File: src/rtl/tc_pkg.sv
// Shared TinyComp definitions: word width, input-arbiter state encoding and a clog2 helper.
package tc_pkg;

  localparam int TC_WORD_W = 32;

  typedef enum logic {
    TC_ARB_EMPTY = 1'b0,
    TC_ARB_FULL  = 1'b1
  } tc_arb_state_e;

  function automatic int tc_clog2(input int n);
    int r;
    r = 0;
    while ((1 << r) < n) r++;
    return (r < 1) ? 1 : r;
  endfunction

endpackage

File: src/rtl/tc_input_arbiter_if.sv
// Producer/core-side bundle of the TinyComp input arbiter.
// The slave modport is the arbiter; the master modport is the producers plus the core.
interface tc_input_arbiter_if
  import tc_pkg::*;
#(
  parameter int NREQ  = 4,
  parameter int SRC_W = tc_clog2(NREQ)
);
  logic [NREQ-1:0]           ReqValid;
  logic [NREQ*TC_WORD_W-1:0] ReqData;
  logic [NREQ-1:0]           ReqReady;
  logic [TC_WORD_W-1:0]      InData;
  logic                      InRdy;
  logic                      InStrobe;
  logic [SRC_W-1:0]          CurSrc;
  logic                      Underrun;

  modport master (
    output ReqValid, ReqData, InStrobe,
    input  ReqReady, InData, InRdy, CurSrc, Underrun
  );

  modport slave (
    input  ReqValid, ReqData, InStrobe,
    output ReqReady, InData, InRdy, CurSrc, Underrun
  );
endinterface

File: src/rtl/tc_rr_picker.sv
// Round-robin picker: first set req bit searching upward from ptr, wrapping modulo NREQ.
// Purely combinational (zero latency); no backpressure of its own.
module tc_rr_picker
  import tc_pkg::*;
#(
  parameter int NREQ  = 4,
  parameter int SRC_W = tc_clog2(NREQ)
) (
  input  logic [NREQ-1:0]  req,
  input  logic [SRC_W-1:0] ptr,
  output logic [NREQ-1:0]  gnt,
  output logic [SRC_W-1:0] id,
  output logic             any
);

  always_comb begin
    int               pos;
    logic [SRC_W-1:0] idx;
    gnt = '0;
    id  = '0;
    any = 1'b0;
    pos = 0;
    idx = '0;
    for (int k = 0; k < NREQ; k++) begin
      pos = int'(ptr) + k;
      if (pos >= NREQ) pos = pos - NREQ;
      idx = SRC_W'(pos);
      if (!any && req[idx]) begin
        any      = 1'b1;
        gnt[idx] = 1'b1;
        id       = idx;
      end
    end
  end

endmodule

File: src/rtl/tc_input_arbiter.sv
// Round-robin shares the TinyComp input port among NREQ producers through a one-entry buffer; word visible 1 cycle after grant.
// Accepts a word when empty or when the core strobes (refill without bubble); ReqReady is 0 while full and idle. Option: TC_IN_ARB_TAG_EN.
module tc_input_arbiter
  import tc_pkg::*;
#(
  parameter int NREQ  = 4,
  parameter int SRC_W = tc_clog2(NREQ)
) (
  input  logic               Ph0,
  input  logic               Reset_n,
  tc_input_arbiter_if.slave  bus
);

  tc_arb_state_e        state_q, state_d;
  logic [TC_WORD_W-1:0] hold_q, hold_d;
  logic [SRC_W-1:0]     ptr_q, ptr_d;
  logic [SRC_W-1:0]     cur_src_q, cur_src_d;
  logic                 underrun_q, underrun_d;

  logic [NREQ-1:0]      gnt;
  logic [SRC_W-1:0]     pick_id;
  logic                 pick_any;
  logic [TC_WORD_W-1:0] pick_data;
  logic                 acc;
  logic                 xfer;

  tc_rr_picker #(.NREQ(NREQ), .SRC_W(SRC_W)) u_picker (
    .req (bus.ReqValid),
    .ptr (ptr_q),
    .gnt (gnt),
    .id  (pick_id),
    .any (pick_any)
  );

  // A full buffer can take a new word only at the edge the core consumes the old one.
  assign acc  = (state_q == TC_ARB_EMPTY) || bus.InStrobe;
  assign xfer = acc && pick_any;

  assign bus.ReqReady = (acc && Reset_n) ? gnt : '0;

  always_comb begin
    pick_data = '0;
    for (int i = 0; i < NREQ; i++) begin
      if (pick_id == SRC_W'(i)) pick_data = bus.ReqData[i*TC_WORD_W +: TC_WORD_W];
    end
  end

  always_comb begin
    state_d    = state_q;
    hold_d     = hold_q;
    ptr_d      = ptr_q;
    cur_src_d  = cur_src_q;
    underrun_d = underrun_q || ((state_q == TC_ARB_EMPTY) && bus.InStrobe);
    if (xfer) begin
      state_d   = TC_ARB_FULL;
      hold_d    = pick_data;
      cur_src_d = pick_id;
      ptr_d     = (pick_id == SRC_W'(NREQ - 1)) ? '0 : pick_id + SRC_W'(1);
    end else if ((state_q == TC_ARB_FULL) && bus.InStrobe) begin
      state_d = TC_ARB_EMPTY;
      hold_d  = '0;
    end
  end

  always_ff @(posedge Ph0 or negedge Reset_n) begin
    if (!Reset_n) begin
      state_q    <= TC_ARB_EMPTY;
      hold_q     <= '0;
      ptr_q      <= '0;
      cur_src_q  <= '0;
      underrun_q <= 1'b0;
    end else begin
      state_q    <= state_d;
      hold_q     <= hold_d;
      ptr_q      <= ptr_d;
      cur_src_q  <= cur_src_d;
      underrun_q <= underrun_d;
    end
  end

  assign bus.InRdy    = (state_q == TC_ARB_FULL);
  assign bus.CurSrc   = cur_src_q;
  assign bus.Underrun = underrun_q;

`ifdef TC_IN_ARB_TAG_EN
  // Source id replaces the top payload bits so the core can tell producers apart.
  assign bus.InData = (state_q == TC_ARB_FULL) ? {cur_src_q, hold_q[TC_WORD_W-1-SRC_W:0]} : '0;
`else
  assign bus.InData = hold_q;
`endif

endmodule
File: src/flat_wrapper.sv
// flat-port wrapper written by rule: the top's interface ports become plain ports
module tc_input_arbiter_flat import tc_pkg::*;
#(
  parameter int NREQ  = 4,
  parameter int SRC_W = tc_clog2(NREQ)
)
  (Ph0, Reset_n, bus_ReqValid, bus_ReqData, bus_InStrobe, bus_ReqReady, bus_InData, bus_InRdy, bus_CurSrc, bus_Underrun);
  tc_input_arbiter_if #(.NREQ(NREQ), .SRC_W(SRC_W)) bus_i ();
  input  logic Ph0;
  input  logic Reset_n;
  input wire logic [$bits(bus_i.ReqValid)-1:0] bus_ReqValid;
  input wire logic [$bits(bus_i.ReqData)-1:0] bus_ReqData;
  input wire logic [$bits(bus_i.InStrobe)-1:0] bus_InStrobe;
  output wire logic [$bits(bus_i.ReqReady)-1:0] bus_ReqReady;
  output wire logic [$bits(bus_i.InData)-1:0] bus_InData;
  output wire logic [$bits(bus_i.InRdy)-1:0] bus_InRdy;
  output wire logic [$bits(bus_i.CurSrc)-1:0] bus_CurSrc;
  output wire logic [$bits(bus_i.Underrun)-1:0] bus_Underrun;
  assign bus_i.ReqValid = bus_ReqValid;
  assign bus_i.ReqData = bus_ReqData;
  assign bus_i.InStrobe = bus_InStrobe;
  assign bus_ReqReady = bus_i.ReqReady;
  assign bus_InData = bus_i.InData;
  assign bus_InRdy = bus_i.InRdy;
  assign bus_CurSrc = bus_i.CurSrc;
  assign bus_Underrun = bus_i.Underrun;
  tc_input_arbiter #(.NREQ(NREQ), .SRC_W(SRC_W)) u_core (.Ph0(Ph0), .Reset_n(Reset_n), .bus(bus_i));
endmodule
File: config.mk
export PLATFORM = ihp-sg13g2
export DESIGN_NAME = tc_input_arbiter_flat
export DESIGN_NICKNAME = d
export VERILOG_FILES = /design/src/rtl/tc_pkg.sv /design/src/rtl/tc_input_arbiter_if.sv /design/src/rtl/tc_rr_picker.sv /design/src/rtl/tc_input_arbiter.sv /design/src/flat_wrapper.sv
export SDC_FILE = /design/constraint.sdc
export NUM_CORES = 1
export LEC_CHECK = 0
export ABC_AREA = 1
export BUFFER_PORTS_ARGS = -buffer_cell sg13g2_buf_2
export CAP_MARGIN = 20
export CORE_MARGIN = 20
export CORE_UTILIZATION = 29
export DETAILED_ROUTE_END_ITERATION = 10
export GPL_ROUTABILITY_DRIVEN = 0
export PLACE_DENSITY = 0.53
export SLEW_MARGIN = 20
export SYNTH_ARGS = -nofsm -noshare
export SYNTH_HDL_FRONTEND = slang
export SYNTH_HIERARCHICAL = 1
export SYNTH_SLANG_ARGS = --single-unit
File: constraint.sdc
create_clock -name Ph0 -period 5.1 [get_ports Ph0]
set_clock_uncertainty 0.05 [all_clocks]
set_input_delay 0.765 -clock Ph0 [delete_from_list [all_inputs] [get_ports Ph0]]
set_output_delay 0.765 -clock Ph0 [all_outputs]
set_load 0.005 [all_outputs]
==> summary.txt, run 1 <==
Timing
  – Tcrit/Tclk final: 54.77%
  – RSZ-0062 raised after global routing: no
  – Pins over their fanout limit: 0
  – Pins Over Slew Limit: 0
  – Final hold slack: 0.2306 ns
  – Fmax: 0.3580 GHz
  – Slew headroom: 89.15%
  – Worst-Margin Slew: 0.2721 ns
  – Final Hold Viols: 0
  – Setup tns final: 0 ns
  – Final setup violation count: 0
  – Worst setup margin: 2.307 ns
  – Fin crit period: 2.793 ns

Worst hold path
  – Hold_sp: u_core/bus.Underrun
  – Min-Delay Endpoint: u_core/bus.Underrun
  – Hold Crit Class: reg -> reg
  – WHS Path Cells: 2

Synthesis
  – Synth Instances: 519
  – Yosys top cell by area: dfrbpq_1
  – Share of the synthesized area in the top cell type: 29.81%
  – Synth area leaders: dfrbpq_1, nand2_1, nor2b_2, nor2_1, nor2b_1
  – Number of synthesized register bits: 38
  – Synth Flop Type: dfrbpq_1
  – Synthesized area per cell: 12.03 um^2
  – Syn nets: 654
  – Sequential-to-total area share from yosys stat: 29.81%
  – Post-synth cell types: 26
  – Synth warnings: 5
  – Synthesized cell area: 6245 um^2

Clock network
  – Reg clk slew, reported paths: 0.03 ns
  – H-tree depth: 3
  – Clk root buf: buf_8
  – Postcts setup bufs: 0
  – Hold-fix buffers, CTS: 0
  – Clock sinks: 38
  – Num CTS Buffers: 9
  – Max Buffers Root-to-Sink: 2
  – Clk Latency, worst-skew pair: 0.17 ns
  – CTS tree: built
  – Post-cts resize count: 0

Setup path
  – Worst Path Class, Setup: in -> reg
  – Setup crit end kind: flop
  – Max FO, Critical Path: 8
  – Critical path data arrival time: 2.80 ns
  – Crit path from: bus_ReqValid[1]
  – R2R Path End: u_core/bus.InData[14]
  – CP required: 5.10 ns
  – Worst reg-to-reg setup slack: 2.55 ns
  – Worst Reg-to-Reg Cells: 20
  – Worst r2r src: u_core/ptr_q[0]
  – Worst setup SP type: input port

Cells and area
  – Share of cells above drive strength 1: 38.60%
  – Filler cells: 1,433
  – Area of the multi-input gates: 3576 um^2
  – Antenna Cells: 0
  – Layout area overhead: 24.93%
  – Final nets: 850
  – Non-Filler Instances: 715
  – Sequential standard cell area: 1862 um^2

Route
  – Via density: 4.892
  – Detail Route Antenna Nets: 0
  – Initial drt markers: 126
  – Total number of vias: 3,498
  – Length of the first detailed-routing pass in iterations: 4
  – Routed len/inst: 23.57 um
  – Detailed Route WL: 16.85 mm
  – DRC: 0

Run status
  – Outcome: finished clean

Die
  – Total die area: 34,880 um^2
  – I/O Pins: 175
  – Die width: 186.8 um
  – # Taps: 0
  – Rows: 38
  – Initial core utilization: 29.70%
  – Chip Height: 186.8 um
  – Core area: 21,030 um^2

Global route
  – Global-route wire length before repair: 25.75 mm
  – Initial antenna violation count: 0
  – All-Layer GR Usage: 6.634%
  – Total congestion overflow: 0
  – Number of global-route vias before repair: 3,861
  – Largest net degree at the start of global routing: 9

Placement
  – Hpwl dp: 14.45 mm
  – Port bufs: 174
  – Setup WS pre-CTS: 2.079 ns
  – Post-placement cell count: 704

Run
  – Max-Cap Viols: 0
-- worst max path at each step --
| stage | endpoint | slack (ns) | cells past startpoint |
|---|---|---|---|
| after detailed placement | u_core/bus.InData[14] | 2.08 | 20 |
| final | u_core/bus.InData[14] | 2.31 | 20 |
| after global routing | u_core/bus.InData[16] | 2.03 | 18 |
| after floorplan | bus_ReqReady[1] | 2.89 | 9 |
| after CTS | u_core/bus.InData[14] | 2.27 | 20 |
| after global placement | u_core/bus.InData[16] | 2.17 | 20 |
-- layer usage --
metal   vias up  global-route usage [%]  wire (um)  share of wire (%)
Metal5        -                       0          0                  0
Metal4        0                       0        119               0.71
Metal3       27                   11.45       8108                 48
Metal2     1497                   15.49       8625                 51
Metal1     1974                       -          -                  -
-- cell usage in the layout (no fill, tap or decap), drive strengths merged, types with 4 or more instances in the layout --
cell type,Yosys,layout
nor2b,102,102
nor3,33,33
nor2,73,73
nand2,172,172
o21ai,4,4
a21oi,6,6
nand3,9,9
inv,48,50
buf,28,222
dfrbpq,38,38
-- synth_stat cells, types with 7 or more instances --
| cell | count |
|---|---|
| buf_8 | 11 |
| inv_1 | 44 |
| nor2b_2 | 59 |
| nand2_2 | 21 |
| nor2_1 | 66 |
| nand3_1 | 9 |
| nand2_1 | 151 |
| nor2b_1 | 43 |
| buf_2 | 13 |
| nor2_2 | 7 |
| nor3_1 | 32 |
| dfrbpq_1 | 38 |
-- final cells by class --
class | instances | area share, %
multi-input cells | 405 | 45.84
clock inverters | 2 | 0.1395
repair buffers | 213 | 23.86
clock buffers | 9 | 2.721
inverters | 48 | 3.581
flip-flops and latches | 38 | 23.86
-- kinds of logic (layout without fill, tap and decap cells) --
logic type	Yosys count	in the layout	synth area share, %
buffers and inverters	76	272	12.93
AO/OA/AOI/OAI	11	11	1.714
flip-flops	38	38	29.81
multiplexers	1	1	0.2905
AND/OR/NAND/NOR	392	392	55.03
XOR/XNOR	1	1	0.2324
-- critical path: stages --
cell and delay, ns:
buf_2 0.06, inv_1 0.04, o21ai_1 0.14, nand2_1 0.10, nand2_2 0.06, nand2_2 0.07, nand2_2 0.04, nand2_1 0.05
nand3_1 0.07, buf_1 0.20, inv_4 0.05, nand2_2 0.09, buf_1 0.25, buf_1 0.29, buf_1 0.25, nor2b_2 0.06
nor2_1 0.07, nand2_1 0.05, nand2_1 0.04, nand2_1 0.05
-- through the flow --
step / instance area (um^2) / util (%)
after global routing: 7802 / 37.10
after CTS: 7802 / 37.10
after global placement: 7579 / 36.04
after floorplan: 6245 / -
after detailed placement: 7579 / 36.04
final: 7802 / 37.10
-- registers in the layout, summed over array words and instances, names as in the netlist --
name	count
u_core/bus.InRdy	1
u_core/bus.InData	32
u_core/bus.Underrun	1
u_core/ptr_q	2
u_core/bus.CurSrc	2
Power of run 1 is not shown: default switching activity piles up to over one toggle a cycle in this logic, so the estimate is an artifact.
==> run 2: changes to the inputs <==
--- a/config.mk
+++ b/config.mk
@@ -5,14 +5,14 @@
 export SDC_FILE = /design/constraint.sdc
 export NUM_CORES = 1
 export LEC_CHECK = 0
-export ABC_AREA = 1
+export ABC_AREA = 0
 export BUFFER_PORTS_ARGS = -buffer_cell sg13g2_buf_2
 export CAP_MARGIN = 20
 export CORE_MARGIN = 20
 export CORE_UTILIZATION = 29
 export DETAILED_ROUTE_END_ITERATION = 10
 export GPL_ROUTABILITY_DRIVEN = 0
-export PLACE_DENSITY = 0.53
+export PLACE_DENSITY = 0.55
 export SLEW_MARGIN = 20
 export SYNTH_ARGS = -nofsm -noshare
 export SYNTH_HDL_FRONTEND = slang
==> constraint.sdc (replaced) <==
create_clock -name Ph0 -period 2.88 [get_ports Ph0]
set_clock_uncertainty 0.05 [all_clocks]
set_input_delay 0.432 -clock Ph0 [delete_from_list [all_inputs] [get_ports Ph0]]
set_output_delay 0.432 -clock Ph0 [all_outputs]
set_load 0.005 [all_outputs]
==> run 2 against run 1 <==
  * Synthesized cell count shrank 35%
  * Critical path type unchanged
  * Via count shrank 17%
  * Worst setup slack lost 1.2 ns
==> summary.txt, run 2 <==
Cells and area
  – Max reg flops: 32 (unchanged)
  – Antenna Cells: 0 (unchanged)
  – Final nets: 674 (-21%)
  – Share of cells above drive strength 1: 35.06% (-3.5 points)
  – Layout area overhead: 31.39%
  – Final Util: 40.09% (+3.0 points)
  – Final instance area: 6926 um^2 (-11%)
  – Most frequent cells in the layout: buf_2, nand3_1, mux2_1
  – Most common cell after layout, fill and taps aside: buf_2

Synthesis
  – Post-synthesis simple-gate area fraction: 26.23% (-29 points)
  – Synthesized cell area: 5271 um^2 (-16%)
  – Top-count cell post-synth: nand3_1
  – Synth area leaders: dfrbpq_1, mux2_1, nand3_1, or2_1, buf_8
  – Mux contribution to synthesized area: 23.79% (+23 points)
  – Synth Flop Type: dfrbpq_1
  – Post-synth cell types: 25 (-3.8%)
  – Syn nets: 472 (-28%)
  – Synth Instances: 337 (-35%)
  – Sequential-to-total area share from yosys stat: 35.32% (+5.5 points)
  – Commonest cells post-synth: nand3_1, mux2_1, dfrbpq_1, inv_1, or2_1
  – Number of synthesized register bits: 38 (unchanged)
  – Compound-Gate Fraction of Synth Area: 2.960% (+1.2 points)
  – Synthesized area per cell: 15.64 um^2 (+30%)
  – Share of the synthesized area in the top cell type: 35.32% (+5.5 points)
  – Synth warnings: 5 (unchanged)
  – Yosys top cell by area: dfrbpq_1
  – Xor/xnor share of the synthesized area: 0.2754% (+0.043 points)
  – Largest family of logic cells by synthesized area: simple AND/OR/NAND/NOR gates

Power
  – P_leak: 0.6823 uW
  – Cell Pwr Density: 331.5 nW/um^2
  – Max VDD drop: 4.680 mV

Timing
  – RSZ-0062 raised after global routing: no
  – Pins over their fanout limit: 0 (unchanged)
  – Fin crit period: 1.793 ns
  – Setup tns final: 0 ns (unchanged)
  – Final hold slack: 0.2408 ns (+0.01022 ns)
  – Pins Over Slew Limit: 0 (unchanged)
  – Slew headroom: 84.43% (-4.7 points)
  – Fmax: 0.5576 GHz
  – Tcrit/Tclk final: 62.27%
  – Worst-Margin Slew: 0.3904 ns (+0.1183 ns)
  – Final setup violation count: 0 (unchanged)
  – Final Hold Viols: 0 (unchanged)

Clock network
  – Post-cts resize count: 0 (unchanged)
  – H-tree depth: 3 (unchanged)
  – Clock sinks: 38 (unchanged)
  – Clk root buf: buf_4
  – Clk Latency, worst-skew pair: 0.22 ns (+0.05 ns)
  – CTS tree: built
  – Max Buffers Root-to-Sink: 2 (unchanged)
  – Postcts setup bufs: 0 (unchanged)
  – Reg clk slew, reported paths: 0.04 ns (about the same)
  – Hold-fix buffers, CTS: 0 (unchanged)
  – Num CTS Buffers: 9 (unchanged)

Route
  – Routed wl Metal3: 6.689 mm (-18%)
  – DRC: 0 (unchanged)
  – Via density: 5.356 (+9.5%)
  – Initial drt markers: 147 (+17%)
  – Routed len/inst: 27.37 um (+16%)
  – Length of the first detailed-routing pass in iterations: 5 (+1)
  – Detail Route Antenna Nets: 0 (unchanged)
  – Total number of vias: 2,887 (-17%)
  – Detailed Route WL: 14.75 mm (-12%)
  – WL Metal4: 118 um (-0.84%)
  – Routed Metal2 length: 7.944 mm (-7.9%)
  – Highest routed layer: Metal4

Global route
  – Global-route wire length before repair: 22.28 mm (-13%)
  – Largest net degree at the start of global routing: 9 (unchanged)
  – Number of global-route vias before repair: 3,205 (-17%)
  – Total congestion overflow: 0 (unchanged)
  – All-Layer GR Usage: 6.544% (-0.091 points)
  – Initial antenna violation count: 0 (unchanged)

Setup path
  – Crit path from: bus_ReqValid[0]
  – Largest delay contributor family on the critical path: buffers and inverters
  – Worst r2r src: u_core/ptr_q[1]
  – Max FO, Critical Path: 8 (unchanged)
  – Setup crit end kind: flop
  – Slowest-stage cell, CP: a221oi_1
  – Bufs and invs on worst path: 4 (-3)
  – Critical path data arrival time: 1.84 ns (-0.96 ns)
  – Worst Path Class, Setup: in -> reg
  – Worst stage delay on the critical path: 0.34 ns (+0.05 ns)
  – CP required: 2.93 ns (-2.17 ns)
  – Worst setup SP type: input port
  – Worst-path cell chain: buf_2 > inv_1 > o21ai_1 > a221oi_1 > and2_1 > buf_1 > buf_1 > nand3_1 > nand3_1

Run status
  – Outcome: finished clean

Worst hold path
  – Hold_sp: u_core/bus.Underrun
  – Hold Crit Class: reg -> reg

Die
  – Initial core utilization: 30.51% (+0.82 points)
  – # Taps: 0 (unchanged)
  – Rows: 34 (-11%)
  – I/O Pins: 175 (unchanged)
  – Core area: 17,270 um^2 (-18%)
  – Die width: 174.8 um (-6.4%)
  – Chip Height: 174.8 um (-6.4%)
  – Total die area: 30,560 um^2 (-12%)

Placement
  – Area of placed instances: 6784 um^2 (-10%)
  – Port bufs: 174 (unchanged)
  – Hpwl dp: 12.52 mm (-13%)

Run
  – Max-Cap Viols: 0 (unchanged)
## run 2: cell types whose count changed after synthesis, sizes merged, moves of 5 or more
| cell | before | now |
|---|---|---|
| and2 | 1 | 6 |
| inv | 48 | 38 |
| mux2 | 1 | 69 |
| nand2 | 172 | 2 |
| nand3 | 9 | 96 |
| nor2 | 73 | 4 |
| nor2b | 102 | 5 |
| nor3 | 33 | 1 |
| or2 | 0 | 32 |
## run 2: area by class of cell
class                           instances  area, um^2
Inverter                               38       206.8
Sequential cell                        38        1862
Timing Repair Buffer                  216        1909
Clock inverter                          2       10.89
Multi-Input combinational cell        236        2807
Fill cell                            1131       10350
Clock buffer                            9       130.6
## run 2: routing by layer
metal / vias up / track usage [%]
Metal4: 0 / 0
Metal5: - / 0
Metal1: 1585 / -
Metal2: 1267 / 15.85
Metal3: 35 / 10.88
## run 2: logic make-up (layout without fill, tap and decap cells)
family,after synthesis,after routing
AOI/OAI and AO/OA,14,14
xor gates and xnor gates,1,1
buffers and inverters,63,265
DFF,38,38
muxes,69,69
and+or+nand+nor,152,152
## run 2: where the power goes
part           switching [uW]  total (uW)  internal (uW)
Combinational             433         975            542
Clock                     124         242            117
Sequential               74.5        1080           1000
Total                     632        2300           1660
## run 2: stage by stage
step / worst slack (ns) / power (uW) / cells
floorplan: 1.440 / 1779 / 337
global placement: 0.9370 / 2072 / 528
detailed placement: 0.8524 / 2086 / 528
CTS: 1.071 / 2336 / 539
global route: 0.9346 / 2460 / 539
finish: 1.087 / 2296 / 539
## run 2: path summary, 6_finish.rpt
check / end / cells past startpoint / slack (ns)
hold reg to reg: u_core/bus.Underrun / 1 / 0.24
min in group asynchronous: u_core/bus.InData[14] / 1 / 0.40
setup reg to reg: u_core/bus.InData[18] / 9 / 1.09
setup / recovery: u_core/bus.InData[9] / 9 / 1.09
hold / removal: u_core/bus.Underrun / 1 / 0.24
max in group asynchronous: u_core/bus.InData[27] / 3 / 1.79
No activity file was read; power rests on OpenSTA's default activity.
==> run 3: changes to the inputs <==
==> constraint.sdc (replaced) <==
create_clock -name Ph0 -period 1.65 [get_ports Ph0]
set_clock_uncertainty 0.05 [all_clocks]
set_input_delay 0.2475 -clock Ph0 [delete_from_list [all_inputs] [get_ports Ph0]]
set_output_delay 0.2475 -clock Ph0 [all_outputs]
set_load 0.005 [all_outputs]
==> run 3 against run 2 <==
  * Global-route usage is 0.14 points higher
  * Critical endpoint is now u_core/bus.InData[16]
  * Count of clock-buffer cells in the layout stayed put
  * Critical path depth is 1 lower
  * Total power is 78% higher
  * Sequential share of layout area is 0.39 points lower
  * Combinational power is 83% higher
  * Sequential cell count stayed put
  * Hold slack worse by 0.064 ns
==> summary.txt, run 3 (same netlist as run 2, synthesis figures left out) <==
Run status
  – Outcome: finished clean

Run
  – Max-Cap Viols: 0 (unchanged)

Cells and area
  – Final nets: 681 (+1.0%)
  – Share of cells above drive strength 1: 36.26% (+1.2 points)
  – Final instance area: 7027 um^2 (+1.5%)
  – Most frequent cells in the layout: buf_2, nand3_1, mux2_1
  – Layout area overhead: 33.32%
  – Antenna Cells: 0 (unchanged)
  – Most common cell after layout, fill and taps aside: buf_2
  – Max reg flops: 32 (unchanged)
  – Filler cells: 1,117 (-1.2%)
  – Final Util: 40.68% (+0.59 points)

Timing
  – Final Hold Viols: 0 (unchanged)
  – Pins Over Slew Limit: 0 (unchanged)
  – Worst-Margin Slew: 0.2493 ns (-0.1411 ns)
  – Fin crit period: 1.444 ns
  – Fmax: 0.6924 GHz
  – Tcrit/Tclk final: 87.52%
  – Pins over their fanout limit: 0 (unchanged)
  – Setup tns final: 0 ns (unchanged)
  – Final setup violation count: 0 (unchanged)
  – Final hold slack: 0.1765 ns (-0.06432 ns)
  – RSZ-0062 raised after global routing: no
  – Slew headroom: 90.06% (+5.6 points)

Placement
  – Hpwl dp: 12.93 mm (+3.3%)
  – Port bufs: 174 (unchanged)
  – Area of placed instances: 6886 um^2 (+1.5%)

Global route
  – Global-route wire length before repair: 22.82 mm (+2.4%)
  – Number of global-route vias before repair: 3,210 (+0.16%)
  – Largest net degree at the start of global routing: 9 (unchanged)
  – Total congestion overflow: 0 (unchanged)
  – Initial antenna violation count: 0 (unchanged)
  – All-Layer GR Usage: 6.689% (+0.14 points)

Clock network
  – Clk Latency, worst-skew pair: 0.23 ns (about the same)
  – Hold-fix buffers, CTS: 0 (unchanged)
  – Post-cts resize count: 0 (unchanged)
  – Reg clk slew, reported paths: 0.04 ns (about the same)
  – CTS tree: built
  – H-tree depth: 3 (unchanged)
  – Clock sinks: 38 (unchanged)
  – Clk root buf: buf_4
  – Num CTS Buffers: 9 (unchanged)
  – Postcts setup bufs: 0 (unchanged)
  – Max Buffers Root-to-Sink: 2 (unchanged)

Setup path
  – Max FO, Critical Path: 8 (unchanged)
  – Critical path data arrival time: 1.50 ns (-0.34 ns)
  – Worst setup SP type: flop
  – Setup crit end kind: flop
  – CP required: 1.71 ns (-1.22 ns)
  – Worst Path Class, Setup: reg -> reg

Power
  – Final Total Pwr: 4079 uW (+78%)
  – Max VDD drop: 10.06 mV (+110%)
  – Cell Pwr Density: 580.4 nW/um^2 (+75%)
  – P_leak: 0.6786 uW (-0.54%)

Die
  – # Taps: 0 (unchanged)
  – Rows: 34 (unchanged)
  – Total die area: 30,560 um^2 (unchanged)
  – Die width: 174.8 um (unchanged)
  – Initial core utilization: 30.51% (unchanged)
  – Chip Height: 174.8 um (unchanged)
  – I/O Pins: 175 (unchanged)
  – Core area: 17,270 um^2 (unchanged)

Route
  – Detailed Route WL: 15.14 mm (+2.7%)
  – Routed len/inst: 27.74 um (+1.3%)
  – DRC: 0 (unchanged)
  – Length of the first detailed-routing pass in iterations: 4 (-1)
  – Initial drt markers: 91 (-38%)
  – Total number of vias: 2,949 (+2.1%)
  – Via density: 5.401 (+0.84%)
  – Detail Route Antenna Nets: 0 (unchanged)

Worst hold path
  – Hold Crit Class: in -> async
[run 3: cell count changes in the layout (fill, tap and decap cells not counted), sizes merged]
cell and change:
buf +7
[run 3: per-stage QoR]
step                      worst slack, ns  std cells
after floorplan                    0.3943        337
after global placement             0.1738        535
after detailed placement           0.1480        535
after CTS                          0.1952        546
after global routing              0.06591        546
final                              0.2059        546
[run 3: worst paths after layout]
path	slack [ns]	depth (start not counted)	to	start
worst max-delay path	0.21	8	u_core/bus.InData[16]	u_core/ptr_q[1]
worst min-delay path	0.18	1	u_core/bus.InData[31]	Reset_n
worst max register to register	0.21	8	u_core/bus.InData[16]	u_core/ptr_q[1]
worst min register to register	0.24	1	u_core/bus.Underrun	u_core/bus.Underrun
max in group asynchronous	0.87	3	u_core/bus.InRdy	Reset_n
min in group Ph0	0.18	2	u_core/bus.Underrun	bus_InStrobe
[run 3: cell type report]
cell class                      count  area [um^2]  area share (%)
Sequential cell                    38         1862           26.49
Clock buffer                        9        130.6           1.859
Multi-Input combinational cell    236         2807           39.94
Timing Repair Buffer              223         2010           28.61
Inverter                           38        206.8           2.943
Clock inverter                      2        10.89          0.1549
[run 3: where the power goes]
group / switching (uW) / internal, uW
Sequential: 127 / 1750
Clock: 216 / 203
Combinational: 781 / 997
[run 3: worst max-delay path, cell delays in order, from the launching register on]
cell and delay, ns:
dfrbpq_1 0.25, buf_1 0.17, a21oi_1 0.06, a221oi_1 0.18, and2_1 0.21, buf_2 0.17, buf_8 0.11, nand3_1 0.08
nand3_1 0.05
[run 3: metal layers]
metal	vias up	GRT usage [%]	wire (um)
Metal3	43	10.79	6859
Metal5	-	0	0
Metal1	1604	-	-
Metal2	1302	16.63	8142
Metal4	0	0	142
